**config.mk**
```make
export PLATFORM = asap7
export DESIGN_NAME = mdu_iter
export DESIGN_NICKNAME = d
export VERILOG_FILES = /design/src/rtl/mdu_iter.sv
export SDC_FILE = /design/constraint.sdc
export NUM_CORES = 1
export LEC_CHECK = 0
export BUFFER_PORTS_ARGS = -buffer_cell BUFx2_ASAP7_75t_R
export CAP_MARGIN = 20
export CORE_MARGIN = 1
export CORE_UTILIZATION = 60
export CORNER = WC
export CTS_CLUSTER_SIZE = 10
export DETAILED_ROUTE_END_ITERATION = 10
export MAX_ROUTING_LAYER = M5
export PLACE_DENSITY = 0.92
export SETUP_SLACK_MARGIN = 15.0
export SYNTH_ARGS = -nofsm -noshare
export SYNTH_HDL_FRONTEND = slang
export SYNTH_SLANG_ARGS = --single-unit
```
**constraint.sdc**
```tcl
# times in ps, capacitances in fF
create_clock -name clk -period 2490 [get_ports clk]
set_clock_uncertainty 5 [all_clocks]
set_input_delay 249 -clock clk [delete_from_list [all_inputs] [get_ports clk]]
set_output_delay 249 -clock clk [all_outputs]
set_load 1 [all_outputs]
```
**src/rtl/mdu_iter.sv**
```systemverilog
// Iterative multiply/divide unit that owns the HI/LO registers. Radix-2 shift-add multiply and
// restoring divide both run on operand magnitudes; the sign is applied in a single fix-up cycle.
module mdu_iter #(
  parameter int WIDTH = 32
) (
  input  logic             clk,
  input  logic             reset,
  input  logic             start,
  input  logic [2:0]       op,
  input  logic [WIDTH-1:0] a,
  input  logic [WIDTH-1:0] b,
  output logic             busy,
  output logic             done,
  output logic [WIDTH-1:0] hi,
  output logic [WIDTH-1:0] lo
);

  localparam int CW = $clog2(WIDTH);

  typedef enum logic [1:0] {IDLE, CALC, FIX} state_t;

  state_t             state;
  logic [CW-1:0]      cnt;
  logic               is_div, neg_res, neg_rem, div_zero;
  logic [WIDTH-1:0]   a_orig, b_mag;
  logic [2*WIDTH-1:0] acc;
  logic [WIDTH:0]     rem;

  logic               sa, sb;
  logic [WIDTH-1:0]   mag_a, mag_b;
  logic [WIDTH:0]     mul_sum, shifted, rem_next;
  logic               ge;
  logic [2*WIDTH-1:0] prod;
  logic [WIDTH-1:0]   quot, remd;

  always_comb begin
    sa    = ~op[0] & a[WIDTH-1];
    sb    = ~op[0] & b[WIDTH-1];
    mag_a = sa ? -a : a;
    mag_b = sb ? -b : b;
    // Multiply: upper half accumulates, the multiplier drains out of the low half LSB first.
    mul_sum  = {1'b0, acc[2*WIDTH-1:WIDTH]} + (acc[0] ? {1'b0, b_mag} : '0);
    // Divide: dividend bits leave acc[WIDTH-1] MSB first while quotient bits enter at bit 0.
    shifted  = {rem[WIDTH-1:0], acc[WIDTH-1]};
    ge       = shifted >= {1'b0, b_mag};
    rem_next = ge ? shifted - {1'b0, b_mag} : shifted;
    prod     = neg_res ? -acc : acc;
    quot     = neg_res ? -acc[WIDTH-1:0] : acc[WIDTH-1:0];
    remd     = neg_rem ? -rem[WIDTH-1:0] : rem[WIDTH-1:0];
  end

  always_ff @(posedge clk) begin
    if (reset) begin
      state    <= IDLE;
      cnt      <= '0;
      busy     <= 1'b0;
      done     <= 1'b0;
      hi       <= '0;
      lo       <= '0;
      is_div   <= 1'b0;
      neg_res  <= 1'b0;
      neg_rem  <= 1'b0;
      div_zero <= 1'b0;
      a_orig   <= '0;
      b_mag    <= '0;
      acc      <= '0;
      rem      <= '0;
    end else begin
      done <= 1'b0;
      case (state)
        IDLE: begin
          if (start) begin
            if (op[2] == 1'b0) begin
              is_div   <= op[1];
              neg_res  <= sa ^ sb;
              neg_rem  <= sa;
              div_zero <= (b == '0);
              a_orig   <= a;
              b_mag    <= mag_b;
              acc      <= (2*WIDTH)'(mag_a);
              rem      <= '0;
              cnt      <= '0;
              busy     <= 1'b1;
              state    <= CALC;
            end else if (op[1] == 1'b0) begin
              if (op[0]) lo <= a;
              else       hi <= a;
              done <= 1'b1;
            end
          end
        end
        CALC: begin
          if (is_div) begin
            rem              <= rem_next;
            acc[WIDTH-1:0]   <= {acc[WIDTH-2:0], ge};
          end else begin
            acc <= {mul_sum, acc[WIDTH-1:1]};
          end
          cnt <= cnt + 1'b1;
          if (cnt == CW'(WIDTH-1)) begin
            cnt   <= '0;
            state <= FIX;
          end
        end
        FIX: begin
          if (is_div) begin
            if (div_zero) begin
              lo <= '1;
              hi <= a_orig;
            end else begin
              lo <= quot;
              hi <= remd;
            end
          end else begin
            {hi, lo} <= prod;
          end
          busy  <= 1'b0;
          done  <= 1'b1;
          state <= IDLE;
        end
        default: state <= IDLE;
      endcase
    end
  end

endmodule

```
==> results.json, run 1 <==
{
  "grt_pass1_vias": 20690,
  "tns_ps": 0,
  "drive_gt1_share_pct": 43.91,
  "async_reset_ff_share_pct": 0,
  "synth_flop_cell": "DFFHQNx1",
  "synth-seq-cells": 237,
  "drv_cap": 0,
  "syn_avg_cell_area_um2": 0.1180,
  "grt_use_m3_pct": 29.23,
  "ys_warn_count": 1,
  "overflow": 0,
  "path_buf_inv": 1,
  "worst_r2r_startpoint": "rem[0]$_SDFFE_PP0P_",
  "top_usage_layer": "M2",
  "worst_slew_pin_slew_ps": 257.9,
  "worstSkewPairLatency_ps": 146,
  "setup_viol": 0,
  "hp-class": "reg2reg",
  "min_to": "rem[30]$_SDFFE_PP0P_",
  "cts_max_level": 1,
  "max_stage_delay_ps": 105,
  "slew_viol_final": 0,
  "yosysSeqAreaShare_pct": 22.66,
  "power_density_mw_per_mm2": 879.0,
  "cts.sinks": 237,
  "coreArea_um2": 504.6,
  "rsz0062_at_grt": "false",
  "final_cell_mix": "246 x AO21x1, 240 x XNOR2x2, 232 x DFFHQNx1",
  "die_h_um": 24.55,
  "crit_slowest_cell": "OR5x1",
  "cp-start-kind": "primary input",
  "avgRoutedWirePerCell_um": 2.680,
  "slew_headroom_pct": 19.40,
  "rows": 83,
  "nets": 2554,
  "synth_cell_types": 41,
  "dr_total_vias": 23040,
  "crit_chain": "BUFx2 > OR5x1 > OR4x1 > OR5x1 > OR4x1 > OR4x1 > OR5x1 > OR3x1 > NAND2x1 > XNOR2x2 > OA211x2",
  "critical_path_arrival_ps": 999,
  "ant_nets": 0,
  "vdd_ir_drop_max_v": 0.0005500,
  "end_kind": "flop",
  "status": "finished, final reports clean",
  "cts.repair.resized": 0,
  "postCtsSetupBuffers": 0,
  "crit_path_max_fanout": 7,
  "die_w_um": 24.55,
  "grt_pass1_wl_mm": 10.87,
  "cp.required_ps": 2607,
  "drt_iter0_drc": 630,
  "hold_buffers": 0,
  "grtUsageTotal_pct": 17.83,
  "netlist_instances": 2584,
  "leakage_nw": 4295,
  "final_common_cell": "AO21x1",
  "design.die.area_um2": 602.6,
  "r2r_end": "rem[30]$_SDFFE_PP0P_",
  "cts-root-buf": "BUFx8",
  "r2r_slack_ps": 1685,
  "grt_max_degree": 74,
  "reg2reg_depth": 10,
  "syn_nets": 2656,
  "crit_type": "in2reg",
  "initial_core_util_pct": 60.45,
  "globalplace.congestion": 0.6717,
  "n_antenna_cell": 0,
  "first_pass_iters": 4,
  "drc": 0,
  "grtUsagem4_pct": 3.065,
  "period_share_pct": 35.43,
  "cts_buffer_depth": 3,
  "cts_tree": "built",
  "clk_pin_slew_ps": 18,
  "vias_per_cell": 8.632,
  "hold_viol_final": 0,
  "holdWs_ps": 92.05,
  "layout_min_cycle_time_ps": 882.2,
  "dp_hpwl_mm": 5.439,
  "min_path_cells": 1,
  "cp_top_family": "simple AND/OR/NAND/NOR gates",
  "io_pins": 136,
  "synth_area_um2": 305.0,
  "clock.fmax_mhz": 1133,
  "numCtsBuffers": 27,
  "grt_use_m2_pct": 30.66,
  "min_from": "rem[30]$_SDFFE_PP0P_",
  "port_buffers": 135,
  "wirelength_mm": 7.153,
  "synthToLayoutAreaGrowth_pct": 1.993
}
-- flip-flops by register name (all words and copies together) (netlist names) --
name      count
div_zero      1
neg_rem       1
acc          64
neg_res       1
lo           32
state         2
a_orig       32
hi           32
done          1
rem          32
cnt           5
busy          1
b_mag        32
is_div        1
-- synthesized netlist by cell type (38+ instances only) --
cell type	n	area, um2
XNOR2x2	240	38.49
XOR2x2	50	8.019
NAND2x1	159	13.91
OR2x2	81	7.086
DFFHQNx1	237	69.11
BUFx2	286	20.85
AND3x1	82	7.173
OR3x1	83	7.261
AND2x2	149	13.03
OA211x2	161	18.78
NOR2x1	150	13.12
OA21x2	124	12.66
AO21x1	246	21.52
MAJx2	38	4.986
AND4x1	42	4.287
INVx1	194	8.486
-- worst max-delay path by stage --
stage / startpoint / to / depth (start not counted)
after global routing: b[3] / b_mag[30]$_SDFFE_PP0P_ / 11
after CTS: b[3] / b_mag[30]$_SDFFE_PP0P_ / 11
after floorplan: b[4] / b_mag[30]$_SDFFE_PP0P_ / 11
after detailed placement: b[3] / b_mag[30]$_SDFFE_PP0P_ / 11
after global placement: b[3] / b_mag[30]$_SDFFE_PP0P_ / 11
final: b[3] / b_mag[30]$_SDFFE_PP0P_ / 11
-- worst reg2reg max path: stages (launching register included) --
cell and delay [ps]:
DFFHQNx1 149, INVx1 56, OA222x2 65, OA31x2 46, OA21x2 43, AO211x2 58
AO21x1 48, AO221x2 148, AND3x1 75, XNOR2x2 57, OAI22x1 22
-- cell type report --
| type | count | area (um2) |
|---|---|---|
| Clock inverter | 1 | 0.4374 |
| Sequential cell | 237 | 69.23 |
| Tap cell | 166 | 4.841 |
| Multi-Input combinational cell | 1863 | 206.2 |
| Timing Repair Buffer | 158 | 11.80 |
| Inverter | 195 | 8.690 |
| Clock buffer | 49 | 9.958 |
| Fill cell | 2243 | 193.5 |
-- kinds of logic (layout without fill, tap and decap cells) --
logic type                 after synthesis  after routing  share of synthesized area (%)
and+or+nand+nor                        799            799                          23.64
DFF                                    237            237                          22.66
adders and majority gates               40             40                          1.769
AOI/OAI and AO/OA                      734            734                          26.93
buffers and inverters                  484            403                          9.761
xor gates and xnor gates               290            290                          15.25
-- power by group --
group	internal [mW]	leakage [nW]	switching [mW]
Combinational	0.0339	3460	0.0292
Sequential	0.0956	628	0.00841
Clock	0.0636	209	0.0384
Total	0.193	4300	0.0761
-- metrics by stage --
stage | std cells | utilization [%] | setup slack [ps] | power [mW] | instance area (um2)
after floorplan | 2584 | - | 1514 | 0.1668 | 305.0
after global placement | 2619 | 59.59 | 1488 | 0.1712 | 300.7
after detailed placement | 2619 | 59.59 | 1477 | 0.1723 | 300.7
after CTS | 2669 | 61.65 | 1613 | 0.2723 | 311.1
after global routing | 2669 | 61.65 | 1599 | 0.2792 | 311.1
final | 2669 | 61.65 | 1608 | 0.2735 | 311.1
-- per-layer routing --
| metal | wire, um | vias to the layer above | part of all wire, % |
|---|---|---|---|
| M1 | - | 8607 | - |
| M2 | 2376 | 12480 | 33 |
| M3 | 3583 | 1769 | 50 |
| M4 | 928 | 181 | 13 |
| M5 | 265 | 0 | 3.7 |
| M6 | 0 | 0 | 0 |
| M7 | 0 | - | 0 |
Note: power is estimated with default switching activity, not from simulation.
==> run 2, diff against run 1 <==
- clock period: 2490 -> 846 ps (I/O delays scaled with it)
==> run 2 against run 1 <==
Final cell count grew 1.8%. First-iteration DRC count shrank 9.7%. Worst hold slack lost 87 ps. Non-clock buffer count grew 48. Via count grew 1.7%. Highest routed layer unchanged. Register-to-register slack lost 1600 ps. Count of clock-buffer cells in the layout is the same. Sequential share of layout area shrank 0.26 points. Critical endpoint is now acc[61]$_SDFFE_PP0P_. Combinational power grew to 3.0 times the previous value. Critical path type is now reg2reg. Die area is the same. Setup slack lost 1500 ps.
==> results.json, run 2 (synthesis results as in run 1) <==
{
  "clock.fmax_mhz": 1318,
  "worstSkewPairLatency_ps": 144,
  "grtUsagem4_pct": 2.874,
  "finalNonFillerCells": 2717,
  "drc": 0,
  "critPathMostFrequentCell": "OA21x2",
  "top_usage_layer": "M2",
  "hp-class": "in2reg",
  "grt_use_m3_pct": 30.03,
  "crit_chain": "OR2x2 > NOR2x1 > FAx1 > OA21x2 > OA21x2 > AO211x2 > AO32x1 > AO21x1 > OA21x2 > OA31x2 > OA31x2 > XOR2x2 > OAI22x1",
  "combinationalPowerShare_pct": 24.6,
  "grtUsageTotal_pct": 18.33,
  "vdd_ir_drop_max_v": 0.001459,
  "fillers": 2277,
  "cts_tree": "built",
  "numCtsBuffers": 27,
  "power_mw": 0.8016,
  "avgRoutedWirePerCell_um": 2.702,
  "grt_pass1_wl_mm": 11.13,
  "postCtsSetupBuffers": 0,
  "largest_reg_flops": 64,
  "layout_min_cycle_time_ps": 758.6,
  "die_h_um": 24.55,
  "cts_max_level": 1,
  "grt_use_m2_pct": 31.58,
  "crit_type": "reg2reg",
  "critical_path_arrival_ps": 859,
  "io_pins": 136,
  "dp_cells": 2646,
  "wirelength_mm": 7.342,
  "design.die.area_um2": 602.6,
  "internal-power_mw": 0.5709,
  "hold_viol_final": 0,
  "final_util_pct": 62.37,
  "status": "finished, final reports clean",
  "period_share_pct": 89.67,
  "ant_nets": 0,
  "top_register": "acc",
  "synthToLayoutAreaGrowth_pct": 3.179,
  "coreArea_um2": 504.6,
  "vias_per_cell": 8.621,
  "slew_headroom_pct": 13.44,
  "dp_hpwl_mm": 5.559,
  "tns_ps": 0,
  "worst_slew_pin_slew_ps": 277.0,
  "overflow": 0,
  "grt_max_degree": 82,
  "final_area_um2": 314.7,
  "area.sequential_um2": 69.23,
  "placed_area_um2": 302.8,
  "leakage_nw": 4355,
  "dr_wl_m3_mm": 3.653,
  "drive_gt1_share_pct": 44.96,
  "dr_wl_m4_um": 994,
  "setup_viol": 0,
  "switching_power_mw": 0.2264,
  "grt_pass1_vias": 20900,
  "crit_slowest_cell": "DFFHQNx1",
  "slew_viol_final": 0,
  "clk_pin_slew_ps": 19,
  "end_kind": "flop",
  "final_cell_mix": "246 x AO21x1, 240 x XNOR2x2, 232 x DFFHQNx1",
  "p_clk_share_pct": 37.5,
  "cts.sinks": 237,
  "first_pass_iters": 6,
  "crit_path_max_fanout": 7,
  "n_antenna_cell": 0,
  "die_w_um": 24.55,
  "dr_total_vias": 23420,
  "cts-root-buf": "BUFx8",
  "globalplace.congestion": 0.7552,
  "drt_iter0_drc": 569,
  "m2_length_mm": 2.391,
  "initial_core_util_pct": 60.45,
  "seqPwrFrac_pct": 37.9,
  "cts_buffer_depth": 3,
  "multi_input_area_um2": 206.2,
  "nets": 2602,
  "drv_cap": 0,
  "final_common_cell": "AO21x1",
  "switching_share_pct": 28.25,
  "port_buffers": 135,
  "max_stage_delay_ps": 111,
  "cp-start-kind": "flop",
  "rows": 83,
  "rsz0062_at_grt": "false",
  "cp.required_ps": 946,
  "power_density_mw_per_mm2": 2547
}
run 2: worst max-delay path: cells and delay by family (launching register included):
family          cells  cell delay, ps
xor+xnor            1              42
simple gates        2              83
flops               1             111
fa+ha+maj           1              81
compound gates      9             394
run 2: cell type report:
cell class / count / share of cell area, %
Multi-Input combinational cell: 1863 / 65.51
Sequential cell: 237 / 22.00
Timing Repair Buffer: 206 / 4.897
Clock buffer: 49 / 3.164
Inverter: 195 / 2.761
Tap cell: 166 / 1.538
Clock inverter: 1 / 0.1390
run 2: final timing paths:
kind	end	start	cells after the start	slack (ps)
min	a_orig[1]$_SDFFE_PP0P_	a[1]	2	5
max	acc[61]$_SDFFE_PP0P_	acc[32]$_SDFFE_PP0P_	13	87
min reg2reg	rem[30]$_SDFFE_PP0P_	rem[30]$_SDFFE_PP0P_	1	91
max reg2reg	acc[61]$_SDFFE_PP0P_	acc[32]$_SDFFE_PP0P_	13	87
run 2: power by group through the flow:
stage          Sequential, mW  Combinational, mW  Clock (mW)
6_report                0.304              0.197       0.301
5_1_grt                 0.304              0.203       0.311
4_1_cts                 0.303              0.194       0.301
3_5_place_dp            0.310              0.192           0
3_3_place_gp            0.309              0.189           0
2_1_floorplan           0.298              0.185           0
run 2: layer usage:
metal	vias to the layer above	share of wire [%]
M2	12550	33
M4	218	14
M6	0	0
M7	-	0
M3	1955	50
M5	0	4.1
M1	8703	-
run 2: through the flow:
stage,setup slack (ps),hold WS (ps)
2_1_floorplan,15.51,82.80
3_3_place_gp,33.05,89.07
3_5_place_dp,24.31,90.10
4_1_cts,101.0,0.6950
5_1_grt,77.25,0.8535
6_report,87.39,5.194
run 2: what timing repair did:
item | 4_1_cts | 5_1_grt
hold endpoints to repair | 25 | 2
resized for setup | 0 | 0
hold buffers | 19 | 2
==> run 3, diff against run 2 <==
- GPL_TIMING_DRIVEN: unset -> 0
==> run 3 against run 2 <==
Routed wire length is 17% higher. Critical path depth grew 3. First-iteration DRC count rose by 0.35%. Register-to-register slack worse by 62 ps. Non-clock buffer count grew 242. Flip-flop and latch count stayed put. Sequential power down 3%. Largest cell class unchanged.
==> results.json, run 3 (synthesis results as in run 1) <==
{
  "slew_headroom_pct": 50.65,
  "initial_core_util_pct": 60.45,
  "cp-start-kind": "flop",
  "die_h_um": 24.55,
  "clk_pin_slew_ps": 18,
  "vdd_ir_drop_max_v": 0.001640,
  "grt_pass1_wl_mm": 12.43,
  "numCtsBuffers": 27,
  "first_pass_iters": 4,
  "io_pins": 136,
  "overflow": 0,
  "p_clk_share_pct": 34.7,
  "final_area_um2": 331.1,
  "globalplace.congestion": 0.7464,
  "placed_area_um2": 319.9,
  "power_density_mw_per_mm2": 2424,
  "cts.sinks": 237,
  "final_cell_mix": "441 x BUFx2, 245 x AO21x1, 240 x XNOR2x2",
  "dp_hpwl_mm": 6.875,
  "drc": 0,
  "grt_pass1_vias": 22490,
  "top_register": "acc",
  "grtUsageTotal_pct": 21.26,
  "clock.fmax_mhz": 1218,
  "hold_viol_final": 0,
  "critical_path_arrival_ps": 924,
  "internal-power_mw": 0.5647,
  "status": "finished, final reports clean",
  "slew_viol_final": 0,
  "worst_r2r_startpoint": "acc[0]$_SDFFE_PP0P_",
  "r2r_slack_ps": 25,
  "crit_path_max_fanout": 19,
  "rsz0062_at_grt": "true",
  "cts-root-buf": "BUFx8",
  "avgRoutedWirePerCell_um": 2.913,
  "ant_nets": 0,
  "switching_power_mw": 0.2332,
  "setup_viol": 0,
  "crit_chain": "BUFx6f > BUFx12f > BUFx12f > BUFx12f > NOR2x2 > FAx1 > OA21x2 > OA21x2 > AO211x2 > AO32x1 > AO21x1 > OA21x2 > OA31x2 > OA31x2 > XOR2x2 > OAI22x1",
  "r2r_end": "acc[61]$_SDFFE_PP0P_",
  "final_common_cell": "BUFx2",
  "die_w_um": 24.55,
  "area.sequential_um2": 69.11,
  "min_path_cells": 3,
  "cts_buffer_depth": 3,
  "grt_max_degree": 20,
  "layout_min_cycle_time_ps": 821.0,
  "seqPwrFrac_pct": 36.7,
  "coreArea_um2": 504.6,
  "switching_share_pct": 29.06,
  "nets": 2844,
  "rows": 83,
  "design.die.area_um2": 602.6,
  "hp-class": "in2reg",
  "vias_per_cell": 8.580,
  "dr_total_vias": 25210,
  "period_share_pct": 97.05,
  "path_buf_inv": 4,
  "largest_reg_flops": 64,
  "wirelength_mm": 8.559,
  "cts_tree": "built",
  "drive_gt1_share_pct": 49.21,
  "end_kind": "flop",
  "max_stage_delay_ps": 96,
  "worst_slew_pin_slew_ps": 157.9,
  "drt_iter0_drc": 571,
  "combinationalPowerShare_pct": 28.6,
  "reg2reg_depth": 16,
  "holdWs_ps": 3.709,
  "worstSkewPairLatency_ps": 145,
  "crit_slowest_cell": "DFFHQNx1",
  "cp_top_family": "compound AO/OA/AOI/OAI gates",
  "fillers": 2261,
  "n_antenna_cell": 0,
  "cp.required_ps": 949,
  "min_to": "acc[22]$_SDFFE_PP0P_",
  "synthToLayoutAreaGrowth_pct": 8.551,
  "min_from": "a[22]",
  "multi_input_area_um2": 206.3,
  "leakage_nw": 4689,
  "crit_type": "reg2reg",
  "cts_max_level": 1,
  "drv_cap": 0,
  "port_buffers": 133
}
==> run 3: cell count changes in the layout (fill, tap and decap cells not counted), moves of 2 or more <==
cell | before | now
BUFx2 | 216 | 441
DFFHQNx2 | 2 | 0
DFFHQNx1 | 232 | 237
NOR2x1 | 150 | 148
DFFHQNx3 | 3 | 0
BUFx3 | 6 | 2
BUFx12f | 0 | 3
NOR2x2 | 0 | 2
BUFx6f | 3 | 1
==> run 3: power by group through the flow <==
stage / Combinational (mW) / Sequential (mW) / Clock (mW)
floorplan: 0.185 / 0.298 / 0
global placement: 0.219 / 0.300 / 0
detailed placement: 0.223 / 0.301 / 0
CTS: 0.224 / 0.294 / 0.276
global route: 0.235 / 0.295 / 0.286
finish: 0.230 / 0.294 / 0.279
==> run 3: tightest hold or removal path: cells and delay by family <==
kind / cells / cell delay, ps
AOI/OAI and AO/OA: 1 / 12
buffers and inverters: 1 / 34
xor gates and xnor gates: 1 / 40
==> run 3: worst max-delay path by stage <==
stage | from | depth (start not counted) | slack (ps) | end
after detailed placement | acc[0]$_SDFFE_PP0P_ | 18 | -109 | acc[61]$_SDFFE_PP0P_
after global placement | acc[0]$_SDFFE_PP0P_ | 18 | -103 | acc[61]$_SDFFE_PP0P_
after global routing | acc[0]$_SDFFE_PP0P_ | 16 | 12 | acc[61]$_SDFFE_PP0P_
after CTS | acc[0]$_SDFFE_PP0P_ | 16 | 21 | acc[61]$_SDFFE_PP0P_
after floorplan | acc[0]$_SDFFE_PP0P_ | 18 | 16 | acc[61]$_SDFFE_PP0P_
final | acc[0]$_SDFFE_PP0P_ | 16 | 25 | acc[61]$_SDFFE_PP0P_
==> run 3: final cells by class <==
cell class	instances	area share [%]
multi-input cells	1863	62.30
repair buffers	161	3.545
clock inverters	1	0.1321
inverters	195	2.611
plain buffers	287	6.535
flip-flops and latches	237	20.87
well taps	166	1.462
clock buffers	28	2.545
==> run 3: stage by stage <==
step	utilization (%)	total power, mW	setup TNS [ps]	cells	worst slack (ps)
after floorplan	-	0.4834	0	2584	15.51
after global placement	63.40	0.5196	-753.0	2883	-102.8
after detailed placement	63.40	0.5234	-856.6	2883	-109.2
after CTS	65.40	0.7941	0	2925	20.66
after global routing	65.62	0.8161	0	2938	12.47
final	65.62	0.8026	0	2938	24.98
==> run 3: metal layers <==
layer	part of all wire, %	GRT usage, %	routed length (um)	vias up
M1	-	-	-	9166
M2	29	32.71	2442	13300
M3	51	36.71	4396	2404
M4	15	4.775	1321	338
M5	4.7	4.556	399	0
M6	0	-	0	0
M7	0	-	0	-
==> run 3: repair_timing <==
action                                  CTS  global route
endpoints found under the setup margin   13             7
setup buffers                            10            13
gates resized for setup                   5             4
hold endpoints to repair                  5             0
pin swaps                                 2             6
hold buffers                              5             0
